The PDK used here is IHP SG13G2 with a modified .lib file: the timing, capacitance and power values were changed, while the .lef, .gds and wire RC files are unchanged. All results below are for the modified .lib, and differ from what the original PDK gives.

### src/rtl/sar_search_if.sv
// Request/comparator bundle for the successive-approximation search controller.
interface sar_search_if #(
  parameter int unsigned WIDTH = 8
);
  logic             start;
  logic             greater;
  logic             less;
  logic [WIDTH-1:0] trial;
  logic             busy;
  logic             done;
  logic [WIDTH-1:0] result;
  logic             err;

  // Requester plus external comparator side.
  modport master (
    output start, greater, less,
    input  trial, busy, done, result, err
  );

  modport slave (
    input  start, greater, less,
    output trial, busy, done, result, err
  );
endinterface

### src/rtl/sar_search.sv
// Successive-approximation search: drives a trial word into an external comparator and converges
// one bit per clock. Optional early exit on equality: SAR_SEARCH_EARLY_EXIT_EN.
module sar_search #(
  parameter int unsigned WIDTH = 8
) (
  input  logic         clk,
  input  logic         rst_n,
  sar_search_if.slave  bus
);
  localparam int unsigned IdxW = (WIDTH > 1) ? $clog2(WIDTH) : 1;

  typedef enum logic [0:0] {StIdle, StSearch} state_e;

  state_e           state_q, state_d;
  logic [WIDTH-1:0] trial_q, trial_d;
  logic [WIDTH-1:0] result_q, result_d;
  logic [IdxW-1:0]  idx_q, idx_d;
  logic             sticky_q, sticky_d;
  logic             err_q, err_d;
  logic             done_q, done_d;
  logic             finish;

  always_ff @(posedge clk or negedge rst_n) begin
    if (!rst_n) begin
      state_q  <= StIdle;
      trial_q  <= '0;
      result_q <= '0;
      idx_q    <= '0;
      sticky_q <= 1'b0;
      err_q    <= 1'b0;
      done_q   <= 1'b0;
    end else begin
      state_q  <= state_d;
      trial_q  <= trial_d;
      result_q <= result_d;
      idx_q    <= idx_d;
      sticky_q <= sticky_d;
      err_q    <= err_d;
      done_q   <= done_d;
    end
  end

  always_comb begin
    state_d  = state_q;
    trial_d  = trial_q;
    result_d = result_q;
    idx_d    = idx_q;
    sticky_d = sticky_q;
    err_d    = err_q;
    done_d   = 1'b0;
    finish   = 1'b0;

    unique case (state_q)
      StIdle: begin
        if (bus.start) begin
          trial_d            = '0;
          trial_d[WIDTH-1]   = 1'b1;
          idx_d              = IdxW'(WIDTH - 1);
          sticky_d           = 1'b0;
          state_d            = StSearch;
        end
      end

      StSearch: begin
        // less wins a contradictory verdict; the contradiction is remembered for err.
        if (bus.less) begin
          trial_d[idx_q] = 1'b0;
        end
        if (bus.greater && bus.less) begin
          sticky_d = 1'b1;
        end

`ifdef SAR_SEARCH_EARLY_EXIT_EN
        finish = (idx_q == '0) || (!bus.greater && !bus.less);
`else
        finish = (idx_q == '0);
`endif

        if (finish) begin
          result_d = trial_d;
          err_d    = sticky_d;
          done_d   = 1'b1;
          state_d  = StIdle;
        end else begin
          trial_d[idx_q - IdxW'(1)] = 1'b1;
          idx_d                     = idx_q - IdxW'(1);
        end
      end

      default: state_d = StIdle;
    endcase
  end

  assign bus.trial  = trial_q;
  assign bus.result = result_q;
  assign bus.busy   = (state_q == StSearch);
  assign bus.done   = done_q;
  assign bus.err    = err_q;
endmodule
### src/flat_wrapper.sv
// flat-port wrapper written by rule: the top's interface ports become plain ports
module sar_search_flat 
#(
  parameter int unsigned WIDTH = 8
)
  (clk, rst_n, bus_start, bus_greater, bus_less, bus_trial, bus_busy, bus_done, bus_result, bus_err);
  sar_search_if #(.WIDTH(WIDTH)) bus_i ();
  input  logic clk;
  input  logic rst_n;
  input wire logic [$bits(bus_i.start)-1:0] bus_start;
  input wire logic [$bits(bus_i.greater)-1:0] bus_greater;
  input wire logic [$bits(bus_i.less)-1:0] bus_less;
  output wire logic [$bits(bus_i.trial)-1:0] bus_trial;
  output wire logic [$bits(bus_i.busy)-1:0] bus_busy;
  output wire logic [$bits(bus_i.done)-1:0] bus_done;
  output wire logic [$bits(bus_i.result)-1:0] bus_result;
  output wire logic [$bits(bus_i.err)-1:0] bus_err;
  assign bus_i.start = bus_start;
  assign bus_i.greater = bus_greater;
  assign bus_i.less = bus_less;
  assign bus_trial = bus_i.trial;
  assign bus_busy = bus_i.busy;
  assign bus_done = bus_i.done;
  assign bus_result = bus_i.result;
  assign bus_err = bus_i.err;
  sar_search #(.WIDTH(WIDTH)) u_core (.clk(clk), .rst_n(rst_n), .bus(bus_i));
endmodule
### config.mk
export PLATFORM = ihp-sg13g2
export DESIGN_NAME = sar_search_flat
export DESIGN_NICKNAME = d
export VERILOG_FILES = /design/src/rtl/sar_search_if.sv /design/src/rtl/sar_search.sv /design/src/flat_wrapper.sv
export SDC_FILE = /design/constraint.sdc
export NUM_CORES = 1
export LEC_CHECK = 0
export BUFFER_PORTS_ARGS = -buffer_cell sg13g2_buf_2
export CAP_MARGIN = 20
export CORE_MARGIN = 20
export CORE_UTILIZATION = 40
export CTS_BUF_LIST = sg13g2_buf_8
export DETAILED_ROUTE_END_ITERATION = 12
export LIB_FILES = /design/modified/sg13g2_stdcell_typ_1p20V_25C.lib
export SYNTH_ARGS = -nofsm -noshare
export SYNTH_HDL_FRONTEND = slang
export SYNTH_SLANG_ARGS = --single-unit
### constraint.sdc
create_clock -name clk -period 1.3 [get_ports clk]
set_input_delay 0.13 -clock clk [delete_from_list [all_inputs] [get_ports clk]]
set_output_delay 0.13 -clock clk [all_outputs]
set_load 0.02 [all_outputs]
### ihp-sg13g2_excerpts/config.mk
# Some lines of ihp-sg13g2/config.mk
# A value set with ?= is a default, which the design's own settings replace.
export DONT_USE_CELLS += \
sg13g2_lgcp_1 \
sg13g2_sighold \
sg13g2_slgcp_1 \
sg13g2_dfrbp_2
export MIN_ROUTING_LAYER    ?= Metal2
export MAX_ROUTING_LAYER    ?= Metal5
### ihp-sg13g2_excerpts/tech.lef
# Some lines of ihp-sg13g2/lef/sg13g2_tech.lef
LAYER Metal2
  TYPE ROUTING ;
  DIRECTION VERTICAL ;
  PITCH 0.48 ;
  WIDTH 0.20 ;
END Metal2
LAYER Metal3
  TYPE ROUTING ;
  DIRECTION HORIZONTAL ;
  PITCH 0.42 ;
  WIDTH 0.20 ;
END Metal3
LAYER Metal4
  TYPE ROUTING ;
  DIRECTION VERTICAL ;
  PITCH 0.48 ;
  WIDTH 0.20 ;
END Metal4
LAYER Metal5
  TYPE ROUTING ;
  DIRECTION HORIZONTAL ;
  PITCH 0.42 ;
  WIDTH 0.20 ;
END Metal5
# Some lines of ihp-sg13g2/lef/sg13g2_stdcell.lef
SITE CoreSite
  CLASS CORE ;
  SIZE 0.48 BY 3.78 ;
END CoreSite
### ihp-sg13g2_excerpts/setRC.tcl
# Some lines of ihp-sg13g2/setRC.tcl
# kohm/um and pF/um, for estimates until the routed wires are extracted.
set_layer_rc -layer Metal2 -resistance 2.53519E-03 -capacitance 1.69121E-04
set_layer_rc -layer Metal3 -resistance 1.54329E-03 -capacitance 1.82832E-04
set_layer_rc -layer Metal4 -resistance 6.31424E-04 -capacitance 1.66454E-04
set_layer_rc -layer Metal5 -resistance 6.84051E-04 -capacitance 8.57431E-05
set_wire_rc -signal -resistance 2.07259E-03 -capacitance 1.73072E-04
set_wire_rc -clock -resistance 2.48603E-03 -capacitance 1.44812E-04
### ihp-sg13g2_excerpts/modified/cells.lib
/* modified .lib: these are not the original PDK's values */
/* An excerpt, not the whole library; the values are the modified ones that the flow read. It holds,
   for a selection of cell families, the type with the most total area after synthesis of the first
   run. It also covers part of the worst setup path after synthesis of the first run. Delay tables
   are given for some arcs of that path, cut to the rows and columns near its slews and loads. Where
   several tables fit an arc's edges, the slowest sets its delay; tables that set no delay on this
   path are left out. The other tables are samples, cut to their first index points. Other cells,
   attributes and tables are omitted. */
/* /design/modified/sg13g2_stdcell_typ_1p20V_25C.lib (modified) */
library (sg13g2_stdcell_typ_1p20V_25C) {
  delay_model : table_lookup;
  capacitive_load_unit (1,pf);
  leakage_power_unit : "1pW";
  time_unit : "1ns";
  voltage_unit : "1V";
  nom_voltage : 1.2;
  power_lut_template (POWER_7x7ds1) {
    variable_1 : input_transition_time;
    variable_2 : total_output_net_capacitance;
  }
  lu_table_template (TIMING_DELAY_7x7ds1) {
    variable_1 : input_net_transition;
    variable_2 : total_output_net_capacitance;
  }
  power_lut_template (passive_POWER_7x1ds1) {
    variable_1 : input_transition_time;
  }
  cell (sg13g2_a22oi_1) {
    area : 10.8486;
    cell_leakage_power : 62.4893;
    pin (Y) {
      direction : "output";
      function : "!((A1*A2)+(B1*B2))";
      timing () {
        related_pin : "A1";
        timing_sense : negative_unate;
        timing_type : combinational;
        cell_rise (TIMING_DELAY_7x7ds1) {
          index_1 ("0.0186, 0.0966");
          index_2 ("0.001, 0.0234");
          values ( \
            "0.0578606, 0.198539", \
            "0.08777, 0.234176" \
          );
        }
      }
    }
    pin (A1) {
      direction : "input";
      capacitance : 0.00307257;
    }
    pin (A2) {
      direction : "input";
      capacitance : 0.00306473;
    }
    pin (B1) {
      direction : "input";
      capacitance : 0.00300749;
    }
    pin (B2) {
      direction : "input";
      capacitance : 0.00298524;
    }
  }
  cell (sg13g2_and3_1) {
    area : 12.7008;
    cell_leakage_power : 77.7309;
    pin (X) {
      direction : "output";
      function : "(A*B*C)";
      timing () {
        related_pin : "A";
        timing_sense : positive_unate;
        timing_type : combinational;
        cell_rise (TIMING_DELAY_7x7ds1) {
          index_1 ("0.0186, 0.0966");
          index_2 ("0.001, 0.0234");
          values ( \
            "0.0997894, 0.183714", \
            "0.135087, 0.219578" \
          );
        }
      }
    }
    pin (A) {
      direction : "input";
      capacitance : 0.00192715;
    }
    pin (B) {
      direction : "input";
      capacitance : 0.00191095;
    }
    pin (C) {
      direction : "input";
      capacitance : 0.00191708;
    }
  }
  cell (sg13g2_buf_16) {
    area : 45.36;
    pin (X) {
      direction : "output";
      function : "A";
      timing () {
        related_pin : "A";
        timing_sense : positive_unate;
        timing_type : combinational;
        cell_rise (TIMING_DELAY_7x7ds1) {
          index_1 ("0.174, 0.3294, 0.6408");
          index_2 ("0.001, 0.3744");
          values ( \
            "0.13573, 0.224489", \
            "0.176562, 0.270217", \
            "0.232679, 0.338103" \
          );
        }
      }
    }
    pin (A) {
      direction : "input";
      capacitance : 0.0129579;
    }
  }
  cell (sg13g2_buf_8) {
    area : 23.5872;
    cell_leakage_power : 609.567;
    pin (X) {
      direction : "output";
      function : "A";
    }
    pin (A) {
      direction : "input";
      capacitance : 0.00650999;
    }
  }
  cell (sg13g2_dfrbpq_1) {
    area : 48.9888;
    cell_leakage_power : 250.153;
    pin (Q) {
      direction : "output";
      function : "IQ";
      timing () {
        related_pin : "CLK";
        timing_sense : non_unate;
        timing_type : rising_edge;
        cell_rise (TIMING_DELAY_7x7ds1) {
          index_1 ("0.0186, 0.0966, 0.174");
          index_2 ("0.0234, 0.039, 0.0648");
          values ( \
            "0.310178, 0.370821, 0.471439", \
            "0.363583, 0.424388, 0.524504", \
            "0.39935, 0.460139, 0.560241" \
          );
        }
      }
    }
    pin (CLK) {
      direction : "input";
      capacitance : 0.00210496;
      internal_power () {
        rise_power (passive_POWER_7x1ds1) {
          index_1 ("0.0186, 0.0966");
          values ( \
            "0.0117096, 0.0113001" \
          );
        }
      }
    }
    pin (D) {
      direction : "input";
      capacitance : 0.00107891;
    }
    pin (RESET_B) {
      direction : "input";
      capacitance : 0.00386586;
    }
    ff (IQ,IQN) {
      clear : "RESET_B'";
      clocked_on : "CLK";
      next_state : "D";
    }
  }
  cell (sg13g2_inv_1) {
    area : 5.4432;
    cell_leakage_power : 28.9815;
    pin (Y) {
      direction : "output";
      function : "!(A)";
    }
    pin (A) {
      direction : "input";
      capacitance : 0.00298215;
    }
  }
  cell (sg13g2_inv_4) {
    area : 10.8864;
    pin (Y) {
      direction : "output";
      function : "!(A)";
      timing () {
        related_pin : "A";
        timing_sense : negative_unate;
        timing_type : combinational;
        cell_rise (TIMING_DELAY_7x7ds1) {
          index_1 ("0.174, 0.3294");
          index_2 ("0.001, 0.0936");
          values ( \
            "0.041768, 0.176374", \
            "0.05055, 0.233412" \
          );
        }
      }
    }
    pin (A) {
      direction : "input";
      capacitance : 0.0116699;
    }
  }
  cell (sg13g2_mux2_1) {
    area : 18.144;
    cell_leakage_power : 113.316;
    pin (X) {
      direction : "output";
      function : "(!S*A0)+(S*A1)";
      timing () {
        related_pin : "S";
        timing_sense : negative_unate;
        timing_type : combinational;
        when : "(A0 * !A1)";
        cell_fall (TIMING_DELAY_7x7ds1) {
          index_1 ("0.0186, 0.0966");
          index_2 ("0.001, 0.0234");
          values ( \
            "0.142765, 0.210825", \
            "0.177152, 0.245137" \
          );
        }
      }
      internal_power () {
        related_pin : "S";
        rise_power (POWER_7x7ds1) {
          index_1 ("0.0186, 0.0966, 0.174");
          index_2 ("0.001, 0.0234");
          values ( \
            "0.00517376, 0.0053907", \
            "0.0051217, 0.00532764", \
            "0.00510391, 0.0052695" \
          );
        }
      }
    }
    pin (A0) {
      direction : "input";
      capacitance : 0.00211322;
    }
    pin (A1) {
      direction : "input";
      capacitance : 0.0021923;
    }
    pin (S) {
      direction : "input";
      capacitance : 0.00383824;
    }
  }
  cell (sg13g2_nand2_1) {
    area : 7.2576;
    cell_leakage_power : 64.184;
    pin (Y) {
      direction : "output";
      function : "!(A*B)";
    }
    pin (A) {
      direction : "input";
      capacitance : 0.00277049;
    }
    pin (B) {
      direction : "input";
      capacitance : 0.002859;
    }
  }
  cell (sg13g2_nand2_2) {
    area : 10.8864;
    pin (Y) {
      direction : "output";
      function : "!(A*B)";
      timing () {
        related_pin : "A";
        timing_sense : negative_unate;
        timing_type : combinational;
        cell_fall (TIMING_DELAY_7x7ds1) {
          index_1 ("0.0966, 0.174");
          index_2 ("0.001, 0.0468, 0.078");
          values ( \
            "0.0637501, 0.222549, 0.31072", \
            "0.0792018, 0.269654, 0.363234" \
          );
        }
      }
    }
    pin (A) {
      direction : "input";
      capacitance : 0.00536796;
    }
    pin (B) {
      direction : "input";
      capacitance : 0.0054846;
    }
  }
  cell (sg13g2_nor2b_1) {
    area : 9.072;
    cell_leakage_power : 87.2729;
    pin (Y) {
      direction : "output";
      function : "!(A+!B_N)";
    }
    pin (A) {
      direction : "input";
      capacitance : 0.0020172;
    }
    pin (B_N) {
      direction : "input";
      capacitance : 0.00156349;
    }
  }
  cell (sg13g2_nor2b_2) {
    area : 12.7008;
    pin (Y) {
      direction : "output";
      function : "!(A+!B_N)";
      timing () {
        related_pin : "B_N";
        timing_sense : positive_unate;
        timing_type : combinational;
        cell_rise (TIMING_DELAY_7x7ds1) {
          index_1 ("0.0186, 0.0966, 0.174");
          index_2 ("0.001, 0.0468, 0.078");
          values ( \
            "0.119407, 0.325253, 0.461746", \
            "0.177208, 0.383233, 0.520159", \
            "0.215582, 0.422812, 0.559685" \
          );
        }
      }
    }
    pin (A) {
      direction : "input";
      capacitance : 0.00391344;
    }
    pin (B_N) {
      direction : "input";
      capacitance : 0.00184952;
    }
  }
  cell (sg13g2_o21ai_1) {
    area : 9.072;
    cell_leakage_power : 55.7216;
    pin (Y) {
      direction : "output";
      function : "!((A1+A2)*B1)";
      timing () {
        related_pin : "A1";
        timing_sense : negative_unate;
        timing_type : combinational;
        cell_rise (TIMING_DELAY_7x7ds1) {
          index_1 ("0.0186, 0.0966, 0.174");
          index_2 ("0.001, 0.0234, 0.039");
          values ( \
            "0.0561469, 0.187847, 0.278027", \
            "0.0800926, 0.215067, 0.305484", \
            "0.0956626, 0.238363, 0.329111" \
          );
        }
      }
      internal_power () {
        related_pin : "B1";
        rise_power (POWER_7x7ds1) {
          index_1 ("0.0186, 0.0966");
          index_2 ("0.001, 0.0234, 0.039");
          values ( \
            "0.0014327, 0.00186716, 0.00186071", \
            "0.00130295, 0.00166749, 0.00170045" \
          );
        }
      }
    }
    pin (A1) {
      direction : "input";
      capacitance : 0.0028321;
    }
    pin (A2) {
      direction : "input";
      capacitance : 0.0028061;
    }
    pin (B1) {
      direction : "input";
      capacitance : 0.00269609;
    }
  }
}
(results with the modified .lib)
The excerpt's cells in the synthesized netlist of the first run
{"cell_type": "dfrbpq_1", "count": 23, "total_area_um2": 1126.7}
{"cell_type": "mux2_1", "count": 9, "total_area_um2": 163.3}
{"cell_type": "o21ai_1", "count": 12, "total_area_um2": 108.9}
{"cell_type": "nand2_1", "count": 8, "total_area_um2": 58.1}
{"cell_type": "buf_8", "count": 2, "total_area_um2": 47.2}
{"cell_type": "buf_16", "count": 1, "total_area_um2": 45.4}
{"cell_type": "nor2b_1", "count": 5, "total_area_um2": 45.4}
{"cell_type": "and3_1", "count": 3, "total_area_um2": 38.1}
{"cell_type": "a22oi_1", "count": 3, "total_area_um2": 32.5}
{"cell_type": "inv_1", "count": 4, "total_area_um2": 21.8}
{"cell_type": "nor2b_2", "count": 1, "total_area_um2": 12.7}
{"cell_type": "inv_4", "count": 1, "total_area_um2": 10.9}
{"cell_type": "nand2_2", "count": 1, "total_area_um2": 10.9}
{"cell_type": "types not in the excerpt (9)", "count": 16, "total_area_um2": 152.4}
{"cell_type": "total", "count": 89, "total_area_um2": 1874.2}

Slew, load and delay along the worst setup path after synthesis of the first run
No wires, ideal clock.
{"block": "synth_path_start", "kind": "reg2reg", "launch_clock_arrival_ns": 0.0000}
{"cell_type": "dfrbpq_1", "arc": "CLK->Q", "edges": "rise->rise", "in_slew_ns": 0.0000, "fanout": 2, "load_pF": 0.0332, "cell_delay_ns": 0.3354}
{"cell_type": "buf_16", "arc": "A->X", "edges": "rise->rise", "in_slew_ns": 0.1992, "fanout": 10, "load_pF": 0.0253, "cell_delay_ns": 0.1482}
{"cell_type": "nor2b_2", "arc": "B_N->Y", "edges": "rise->rise", "in_slew_ns": 0.0334, "fanout": 5, "load_pF": 0.0153, "cell_delay_ns": 0.1948}
{"cell_type": "nand2_2", "arc": "A->Y", "edges": "rise->fall", "in_slew_ns": 0.1239, "fanout": 8, "load_pF": 0.0381, "cell_delay_ns": 0.2068}
{"cell_type": "inv_4", "arc": "A->Y", "edges": "fall->rise", "in_slew_ns": 0.1758, "fanout": 4, "load_pF": 0.0117, "cell_delay_ns": 0.0575}
{"cell_type": "mux2_1", "arc": "S->X", "edges": "rise->fall", "in_slew_ns": 0.0488, "fanout": 1, "load_pF": 0.0011, "cell_delay_ns": 0.1563}
{"block": "synth_path_end", "arrival_ns": 1.0991, "t_required_ns": 1.1287, "slack_ns": 0.0296}

(results with the modified .lib)
==> results_dict.tcl, run 1 <==
set metrics [dict create \
    max_slew_margin_pct 88.5 \
    power_w 0.00264 \
    syn-num-nets 94 \
    ios 24 \
    grt_first_pass_wirelength_mm 5.12 \
    yosys_warnings 1 \
    hold_buffers 0 \
    ant_nets 0 \
    drtPass1Iterations 4 \
    die_w_um 108 \
    skew_ps 2.84 \
    final-seq-area_mm2 0.00113 \
    num_vias 745 \
    routed_wl_mm 3.26 \
    netlist_instances 89 \
    slowest_delay_ps 290 \
    worst_path_max_delay_cell "dfrbpq_1" \
    fin_ws_ps 93.5 \
    min_path_cells 3 \
    cts_tree "built" \
    worstPathCellList "nor2b_2 -> nand2_2 -> buf_1 -> mux2_1" \
    drt-metal2-wl_mm 1.88 \
    cts_htree_levels 2 \
    layout_commonest_cell "buf_2" \
    syn_area_mm2 0.00187 \
    clk_pin_slew_ps 30 \
    finalHoldViolCount 0 \
    drv_fanout 0 \
    synth_flop_cell "dfrbpq_1" \
    port_buffers 23 \
    wl_per_cell_um 26.3 \
    power_density_mw_per_mm2 1210 \
    ys_types 22 \
    regToRegSetupSlack_ps 90 \
    period_share_pct 92.8 \
    r2r-end "u_core.bus.result[1]" \
    maxCapViolCount 0 \
    clockBufferDepth 2 \
    report.final.slew_viol_count 0 \
    first_global_vias 813 \
    dieHeight_um 108 \
    path_class "flop to flop" \
    grt_max_degree 9 \
    r2r_start "u_core.bus.busy" \
    groute.usage.overall_pct 4.08 \
    grt_overflow_total 0 \
    hp-class "input port to flop" \
    finalSetupViolCount 0 \
    outcome "finished clean" \
    core-area_mm2 0.00438 \
    rsz0062_at_grt "no" \
    wl_metal4_um 35 \
    diodes 0 \
    cp_data_arrival_time_ps 1200 \
    place_ws_ps 73.2 \
    antenna_found_initial 0 \
    viasPerCell 6.01 \
    cp_max_fo 7 \
    cts_buffers 5 \
    postSynthAreaPerCell_um2 21.1 \
    power_leakage_nw 118 \
    setup_tns_ps 0 \
    final_util_pct 49.9 \
    initial_utilization_pct 42.8 \
    gp_congestion 0.496 \
    final_cell_mix "24 x buf_2, 23 x dfrbpq_1, 12 x o21ai_1" \
    min_period_ps 1210 \
    endpoint_kind "flop" \
    area.growth.synth_to_final_pct 16.7 \
    r2r.worst_path.cells 4 \
    hold_end "u_core.bus.busy" \
    required_ps 1290 \
    metal3_length_mm 1.34 \
    startpoint_type "flop" \
    layout.cells.non_filler 124 \
    drc 0 \
    yosysSeqAreaShare_pct 60.1 \
    max_clock_freq_mhz 829 \
    cts_root_buffer "buf_8" \
    cts_sinks 23 \
    worst_slew_pin_slew_ps 289 \
    drive_gt1_share_pct 27.4 \
    fillCellCount 254 \
    clock_latency_ps 160 \
    final_nets 130 \
    multiInputGateArea_um2 621 \
    dp_cells 117 \
    hp-start "bus_start" \
    vdd_drop_max_v 0.00815 \
    dp_hpwl_mm 2.52 \
    drt_iter0_drc 46 \
    rows 17 \
    n_tap_cell 0 \
    synth-seq-cells 23 \
    die_area_mm2 0.0118 \
]
## repair_timing
action	in CTS	in global routing
setup endpoints to repair	0	8
setup buffers	0	1
gates resized for setup	0	1
## area by class of cell
class | instances | share of cell area, %
multi-input cells | 57 | 28.4
repair buffers | 33 | 12.9
inverters | 5 | 1.49
flip-flops and latches | 23 | 51.5
clock inverters | 1 | 0.249
clock buffers | 5 | 5.39
## worst max-delay path by stage
stage	startpoint	end	slack (ps)
3_3_place_gp	u_core.bus.busy	u_core.bus.trial[2]	140
6_report	u_core.bus.busy	u_core.bus.result[1]	90
2_1_floorplan	u_core.bus.busy	u_core.bus.err	30
5_1_grt	u_core.bus.busy	u_core.bus.result[1]	10
4_1_cts	u_core.bus.busy	u_core.bus.result[1]	60
3_5_place_dp	u_core.bus.busy	u_core.bus.result[4]	70
## power breakdown
part	switching [W]	internal [W]
sequential	0.000108	0.00144
combinational	0.000457	0.000282
clock	0.000146	0.000213
total	0.000711	0.00193
## critical path, delay by kind of cell, from the launching register on
family | cells | cell delay [ps]
buf+inv | 1 | 200
flops | 1 | 290
mux | 1 | 170
simple gates | 2 | 370
## sequential cells by signal, summed over array words and instances (netlist names)
name	cells
u_core.sticky_q	1
u_core.bus.busy	1
u_core.bus.done	1
u_core.bus.trial	8
u_core.idx_q	3
u_core.bus.err	1
u_core.bus.result	8
## cell families (layout without fill, tap and decap cells)
logic type             count (synthesis)  in the layout  share of synthesized area (%)
AO/OA/AOI/OAI                         19             19                           9.87
buffers and inverters                  9             44                           7.07
AND/OR/NAND/NOR                       29             29                           14.2
flip-flops                            23             23                           60.1
multiplexers                           9              9                           8.71
## cell usage after synthesis, drive strengths merged (2+ instances only)
cell type / instances / area [um^2]
a21o: 2 / 25.4
a21oi: 2 / 18.1
a22oi: 3 / 32.5
and3: 3 / 38.1
buf: 4 / 99.8
dfrbpq: 23 / 1130
inv: 5 / 32.7
mux2: 9 / 163
nand2: 9 / 68.9
nand2b: 3 / 27.2
nand3: 4 / 36.3
nor2: 2 / 18.1
nor2b: 6 / 58.1
o21ai: 12 / 109
## stage by stage
step / hold slack [ps] / instance area [um^2]
6_report: 207 / 2190
5_1_grt: 227 / 2190
4_1_cts: 198 / 2170
3_5_place_dp: 371 / 2050
3_3_place_gp: 366 / 2050
2_1_floorplan: 254 / 1870
## routing by layer
layer   track usage [%]  up-vias  share of wire [%]
Metal1                -      395                  -
Metal5                0        -                  0
Metal2             10.9      340                 58
Metal3             6.06       10                 41
Metal4                0        0                1.1
(Power assumes the default switching activity.)
==> run 2, diff against run 1 <==
CELL_PAD_IN_SITES_DETAIL_PLACEMENT = 1   (was default)
CELL_PAD_IN_SITES_GLOBAL_PLACEMENT = 1   (was default)
PLACE_DENSITY_LB_ADDON = 0.1   (was default)
(results with the modified .lib)
==> run 2 against run 1 <==
Clock power increased by 2%. First-iteration DRC count rose by 130%. Global-route usage grew 0.60 points. Register-to-register slack better by 50 ps. Flip-flop and latch count unchanged. Design area increased by 0.66%. Core utilization is 0.33 points higher. Count of clock-buffer cells in the layout is the same. Clock skew increased by 0.92 ps. Critical endpoint is now u_core.bus.trial[6]. Worst hold slack better by 2.8 ps. Sequential power about the same. Sequential share of layout area decreased by 0.34 points.
==> results_dict.tcl, run 2 (synthesized netlist as in run 1, its figures left out) <==
set metrics [dict create \
    cts_root_buffer "buf_8" \
    clockBufferDepth 2 \
    clock_latency_ps 160 \
    dp_hpwl_mm 2.81 \
    r2r.worst_path.cells 5 \
    n_tap_cell 0 \
    maxCapViolCount 0 \
    drc 0 \
    r2r_start "u_core.bus.busy" \
    initial_utilization_pct 42.8 \
    grt_use_metal3_pct 7.02 \
    top_usage_layer "Metal2" \
    finalSetupViolCount 0 \
    drt_iter0_drc 105 \
    multiInputGateArea_um2 615 \
    rows 17 \
    hp-class "input port to flop" \
    setup_tns_ps 0 \
    area.growth.synth_to_final_pct 17.4 \
    die_w_um 108 \
    min_path_cells 3 \
    finalHoldViolCount 0 \
    num_vias 788 \
    wl_per_cell_um 28.4 \
    metal4_usage_pct 0 \
    cts_tree "built" \
    drtPass1Iterations 4 \
    final-seq-area_mm2 0.00113 \
    clk_pin_slew_ps 30 \
    skew_ps 3.76 \
    die_area_mm2 0.0118 \
    max_slew_margin_pct 89.6 \
    routed_wl_mm 3.61 \
    cp_data_arrival_time_ps 1130 \
    final_cell_mix "23 x buf_2, 23 x dfrbpq_1, 13 x buf_1" \
    timing.hold.ws_ps 210 \
    startpoint_type "flop" \
    drv_fanout 0 \
    report.final.slew_viol_count 0 \
    power_density_mw_per_mm2 1220 \
    max_clock_freq_mhz 861 \
    first_global_vias 883 \
    viasPerCell 6.20 \
    cts_sinks 23 \
    core-area_mm2 0.00438 \
    power_w 0.00268 \
    hold_end "u_core.bus.busy" \
    grt_overflow_total 0 \
    rsz0062_at_grt "no" \
    cp_max_fo 6 \
    required_ps 1270 \
    dieHeight_um 108 \
    period_share_pct 89.3 \
    endpoint_kind "flop" \
    drive_gt1_share_pct 25.2 \
    post-cts-setup-buffer-count 0 \
    min_period_ps 1160 \
    final_nets 133 \
    regToRegSetupSlack_ps 140 \
    vdd_drop_max_v 0.00707 \
    grt_first_pass_wirelength_mm 5.97 \
    cts_buffers 5 \
    diodes 0 \
    port_buffers 23 \
    grt_util_metal2_pct 12.4 \
    ios 24 \
    final_util_pct 50.2 \
    cts.repair.resized 0 \
    hold_buffers 0 \
    r2r-end "u_core.bus.trial[6]" \
    fin_area_mm2 0.00220 \
    ant_nets 0 \
    groute.usage.overall_pct 4.67 \
    grt_max_degree 9 \
    hp-start "bus_start" \
    power_leakage_nw 110 \
    path_class "flop to flop" \
    fillCellCount 286 \
    gp_congestion 0.496 \
    cts_htree_levels 2 \
    antenna_found_initial 0 \
    outcome "finished clean" \
    worst_slew_pin_slew_ps 260 \
    placed_area_mm2 0.00208 \
]
-- run 2: worst max path at each step --
stage / depth (start not counted) / from / end / slack, ps
2_1_floorplan: 5 / u_core.bus.busy / u_core.bus.err / 30
3_3_place_gp: 5 / u_core.bus.busy / u_core.bus.trial[0] / 220
3_5_place_dp: 5 / u_core.bus.busy / u_core.bus.trial[6] / 160
4_1_cts: 5 / u_core.bus.busy / u_core.bus.trial[6] / 140
5_1_grt: 5 / u_core.bus.busy / u_core.bus.trial[1] / 30
6_report: 5 / u_core.bus.busy / u_core.bus.trial[6] / 140
-- run 2: report_power, final --
part | internal [W] | switching, W
clock network | 0.000214 | 0.000152
registers | 0.00144 | 0.0000954
logic | 0.000288 | 0.000495
total | 0.00194 | 0.000743
-- run 2: layout make-up --
type	instances	area share [%]
flip-flops and latches	23	51.2
multi-input cells	57	27.9
repair buffers	36	13.8
clock buffers	5	5.36
inverters	5	1.48
clock inverters	1	0.247
-- run 2: critical path, stage by stage, from the launching register on --
cell      delay (ps)
dfrbpq_1         240
buf_1            140
nand2b_1         200
buf_1            200
nand3_1          140
o21ai_1           50
-- run 2: per-stage QoR --
stage,setup slack [ps],std cells
2_1_floorplan,29.6,89
3_3_place_gp,224,121
3_5_place_dp,163,121
4_1_cts,143,127
5_1_grt,33.6,127
6_report,139,127
-- run 2: layer usage --
| layer | wire length (um) | vias up |
|---|---|---|
| Metal3 | 1590 | 14 |
| Metal5 | 0 | - |
| Metal4 | 56 | 0 |
| Metal1 | - | 406 |
| Metal2 | 1960 | 368 |
==> run 3, diff against run 2 <==
clock period = 1.2 ns   (was 1.3 ns; I/O delays follow)
(results with the modified .lib)
==> run 3 against run 2 <==
Via count down 3.2%. Highest routed layer unchanged. Cell count increased by 1.6%. Combinational power increased by 6.1%. Clock skew barely moved. Core utilization up 0.41 points. Fmax grew 6.5%. First-iteration DRC count fell by 40%. Global-route usage is 0.23 points lower. Die area stayed put.
==> results_dict.tcl, run 3 (synthesized netlist as in run 1, its figures left out) <==
set metrics [dict create \
    gp_congestion 0.496 \
    hold_buffers 0 \
    rsz0062_at_grt "no" \
    first_global_vias 861 \
    drtPass1Iterations 2 \
    post-cts-setup-buffer-count 0 \
    rows 17 \
    endpoint_kind "flop" \
    multiInputGateArea_um2 615 \
    cp_data_arrival_time_ps 1080 \
    cts_htree_levels 2 \
    min_period_ps 1090 \
    clk_pin_slew_ps 30 \
    ios 24 \
    ant_nets 0 \
    initial_utilization_pct 42.8 \
    core-area_mm2 0.00438 \
    pwr-share-comb_pct 28.6 \
    clkPwrFrac_pct 13.8 \
    clock_latency_ps 160 \
    finalSetupViolCount 0 \
    dieHeight_um 108 \
    setup_tns_ps 0 \
    cts_buffers 5 \
    n_tap_cell 0 \
    drc 0 \
    port_buffers 23 \
    finalHoldViolCount 0 \
    path_class "flop to flop" \
    cts_root_buffer "buf_8" \
    drv_fanout 0 \
    outcome "finished clean" \
    die_area_mm2 0.0118 \
    area.growth.synth_to_final_pct 18.4 \
    netSwitchingPower_w 0.000789 \
    cts_tree "built" \
    groute.usage.overall_pct 4.45 \
    num_vias 763 \
    cp_max_fo 6 \
    required_ps 1190 \
    diodes 0 \
    antenna_found_initial 0 \
    final_nets 133 \
    grt_overflow_total 0 \
    cts_sinks 23 \
    maxCapViolCount 0 \
    p_int_w 0.00211 \
    fin_area_mm2 0.00222 \
    drive_gt1_share_pct 27.9 \
    period_share_pct 90.8 \
    dp_hpwl_mm 2.70 \
    placed_area_mm2 0.00208 \
    fillCellCount 297 \
    wl_per_cell_um 26.4 \
    skew_ps 3.80 \
    power_density_mw_per_mm2 1310 \
    final-seq-area_mm2 0.00113 \
    seqPwrFrac_pct 57.6 \
    clockBufferDepth 2 \
    layout_commonest_cell "buf_2" \
    vdd_drop_max_v 0.00470 \
    power_leakage_nw 107 \
    max_clock_freq_mhz 918 \
    viasPerCell 5.91 \
    die_w_um 108 \
    report.final.slew_viol_count 0 \
    max_slew_margin_pct 89.2 \
    hp-class "input port to flop" \
    drt_iter0_drc 63 \
    grt_max_degree 9 \
    final_cell_mix "26 x buf_2, 22 x dfrbpq_1, 12 x o21ai_1" \
    switching_share_pct 27.2 \
    worst_slew_pin_slew_ps 271 \
    routed_wl_mm 3.41 \
    grt_first_pass_wirelength_mm 5.59 \
    cts.repair.resized 0 \
    startpoint_type "flop" \
]
==> run 3: cell types whose count changed in the layout (fill, tap and decap cells not counted) <==
| cell | previous run | this run |
|---|---|---|
| dfrbpq_1 | 23 | 22 |
| buf_2 | 23 | 26 |
| dfrbpq_2 | 0 | 1 |
| buf_1 | 13 | 10 |
| inv_1 | 5 | 7 |
==> run 3: critical path, stage by stage (launching register included) <==
cell and delay [ps]:
dfrbpq_2 280, nor2b_2 200, nand2_2 140, buf_2 160
mux2_1 150
==> run 3: layout make-up <==
| type | count | area share [%] |
|---|---|---|
| Sequential cell | 23 | 50.9 |
| Timing Repair Buffer | 36 | 13.9 |
| Clock inverter | 3 | 0.736 |
| Clock buffer | 5 | 5.31 |
| Inverter | 5 | 1.47 |
| Multi-Input combinational cell | 57 | 27.7 |
==> run 3: power by group through the flow <==
stage | registers (W) | clock network [W] | logic [W]
floorplan | 0.00181 | 0 | 0.000451
global placement | 0.00168 | 0 | 0.000825
detailed placement | 0.00169 | 0 | 0.000842
CTS | 0.00168 | 0.000415 | 0.000849
global route | 0.00170 | 0.000444 | 0.000938
finish | 0.00167 | 0.000399 | 0.000831
==> run 3: worst paths after layout <==
| kind | from | to | slack, ps | cells past startpoint |
|---|---|---|---|---|
| worst max register to register | u_core.bus.busy | u_core.bus.result[7] | 110 | 4 |
| worst min register to register | u_core.bus.trial[6] | u_core.bus.trial[6] | 400 | 2 |
| worst max-delay path | u_core.bus.busy | u_core.bus.result[7] | 110 | 4 |
| min in group asynchronous | rst_n | u_core.bus.result[3] | 240 | 1 |
| max in group asynchronous | rst_n | u_core.bus.result[0] | 640 | 2 |
| worst min-delay path | bus_start | u_core.bus.busy | 210 | 3 |
==> run 3: metal layers <==
metal	global-route usage, %	vias to the layer above	wire (um)
Metal4	0	0	28
Metal1	-	404	-
Metal5	0	-	0
Metal2	11.3	353	1890
Metal3	7.05	6	1490
==> run 3: per-stage QoR <==
step	utilization, %	hold WS, ps	instances	worst slack, ps	power (W)
global placement	47.5	358	121	138	0.00250
global route	50.7	216	129	40.7	0.00309
CTS	50.6	197	129	31.8	0.00294
detailed placement	47.5	370	121	50.6	0.00253
finish	50.7	205	129	110	0.00290
floorplan	-	244	89	6.08	0.00226
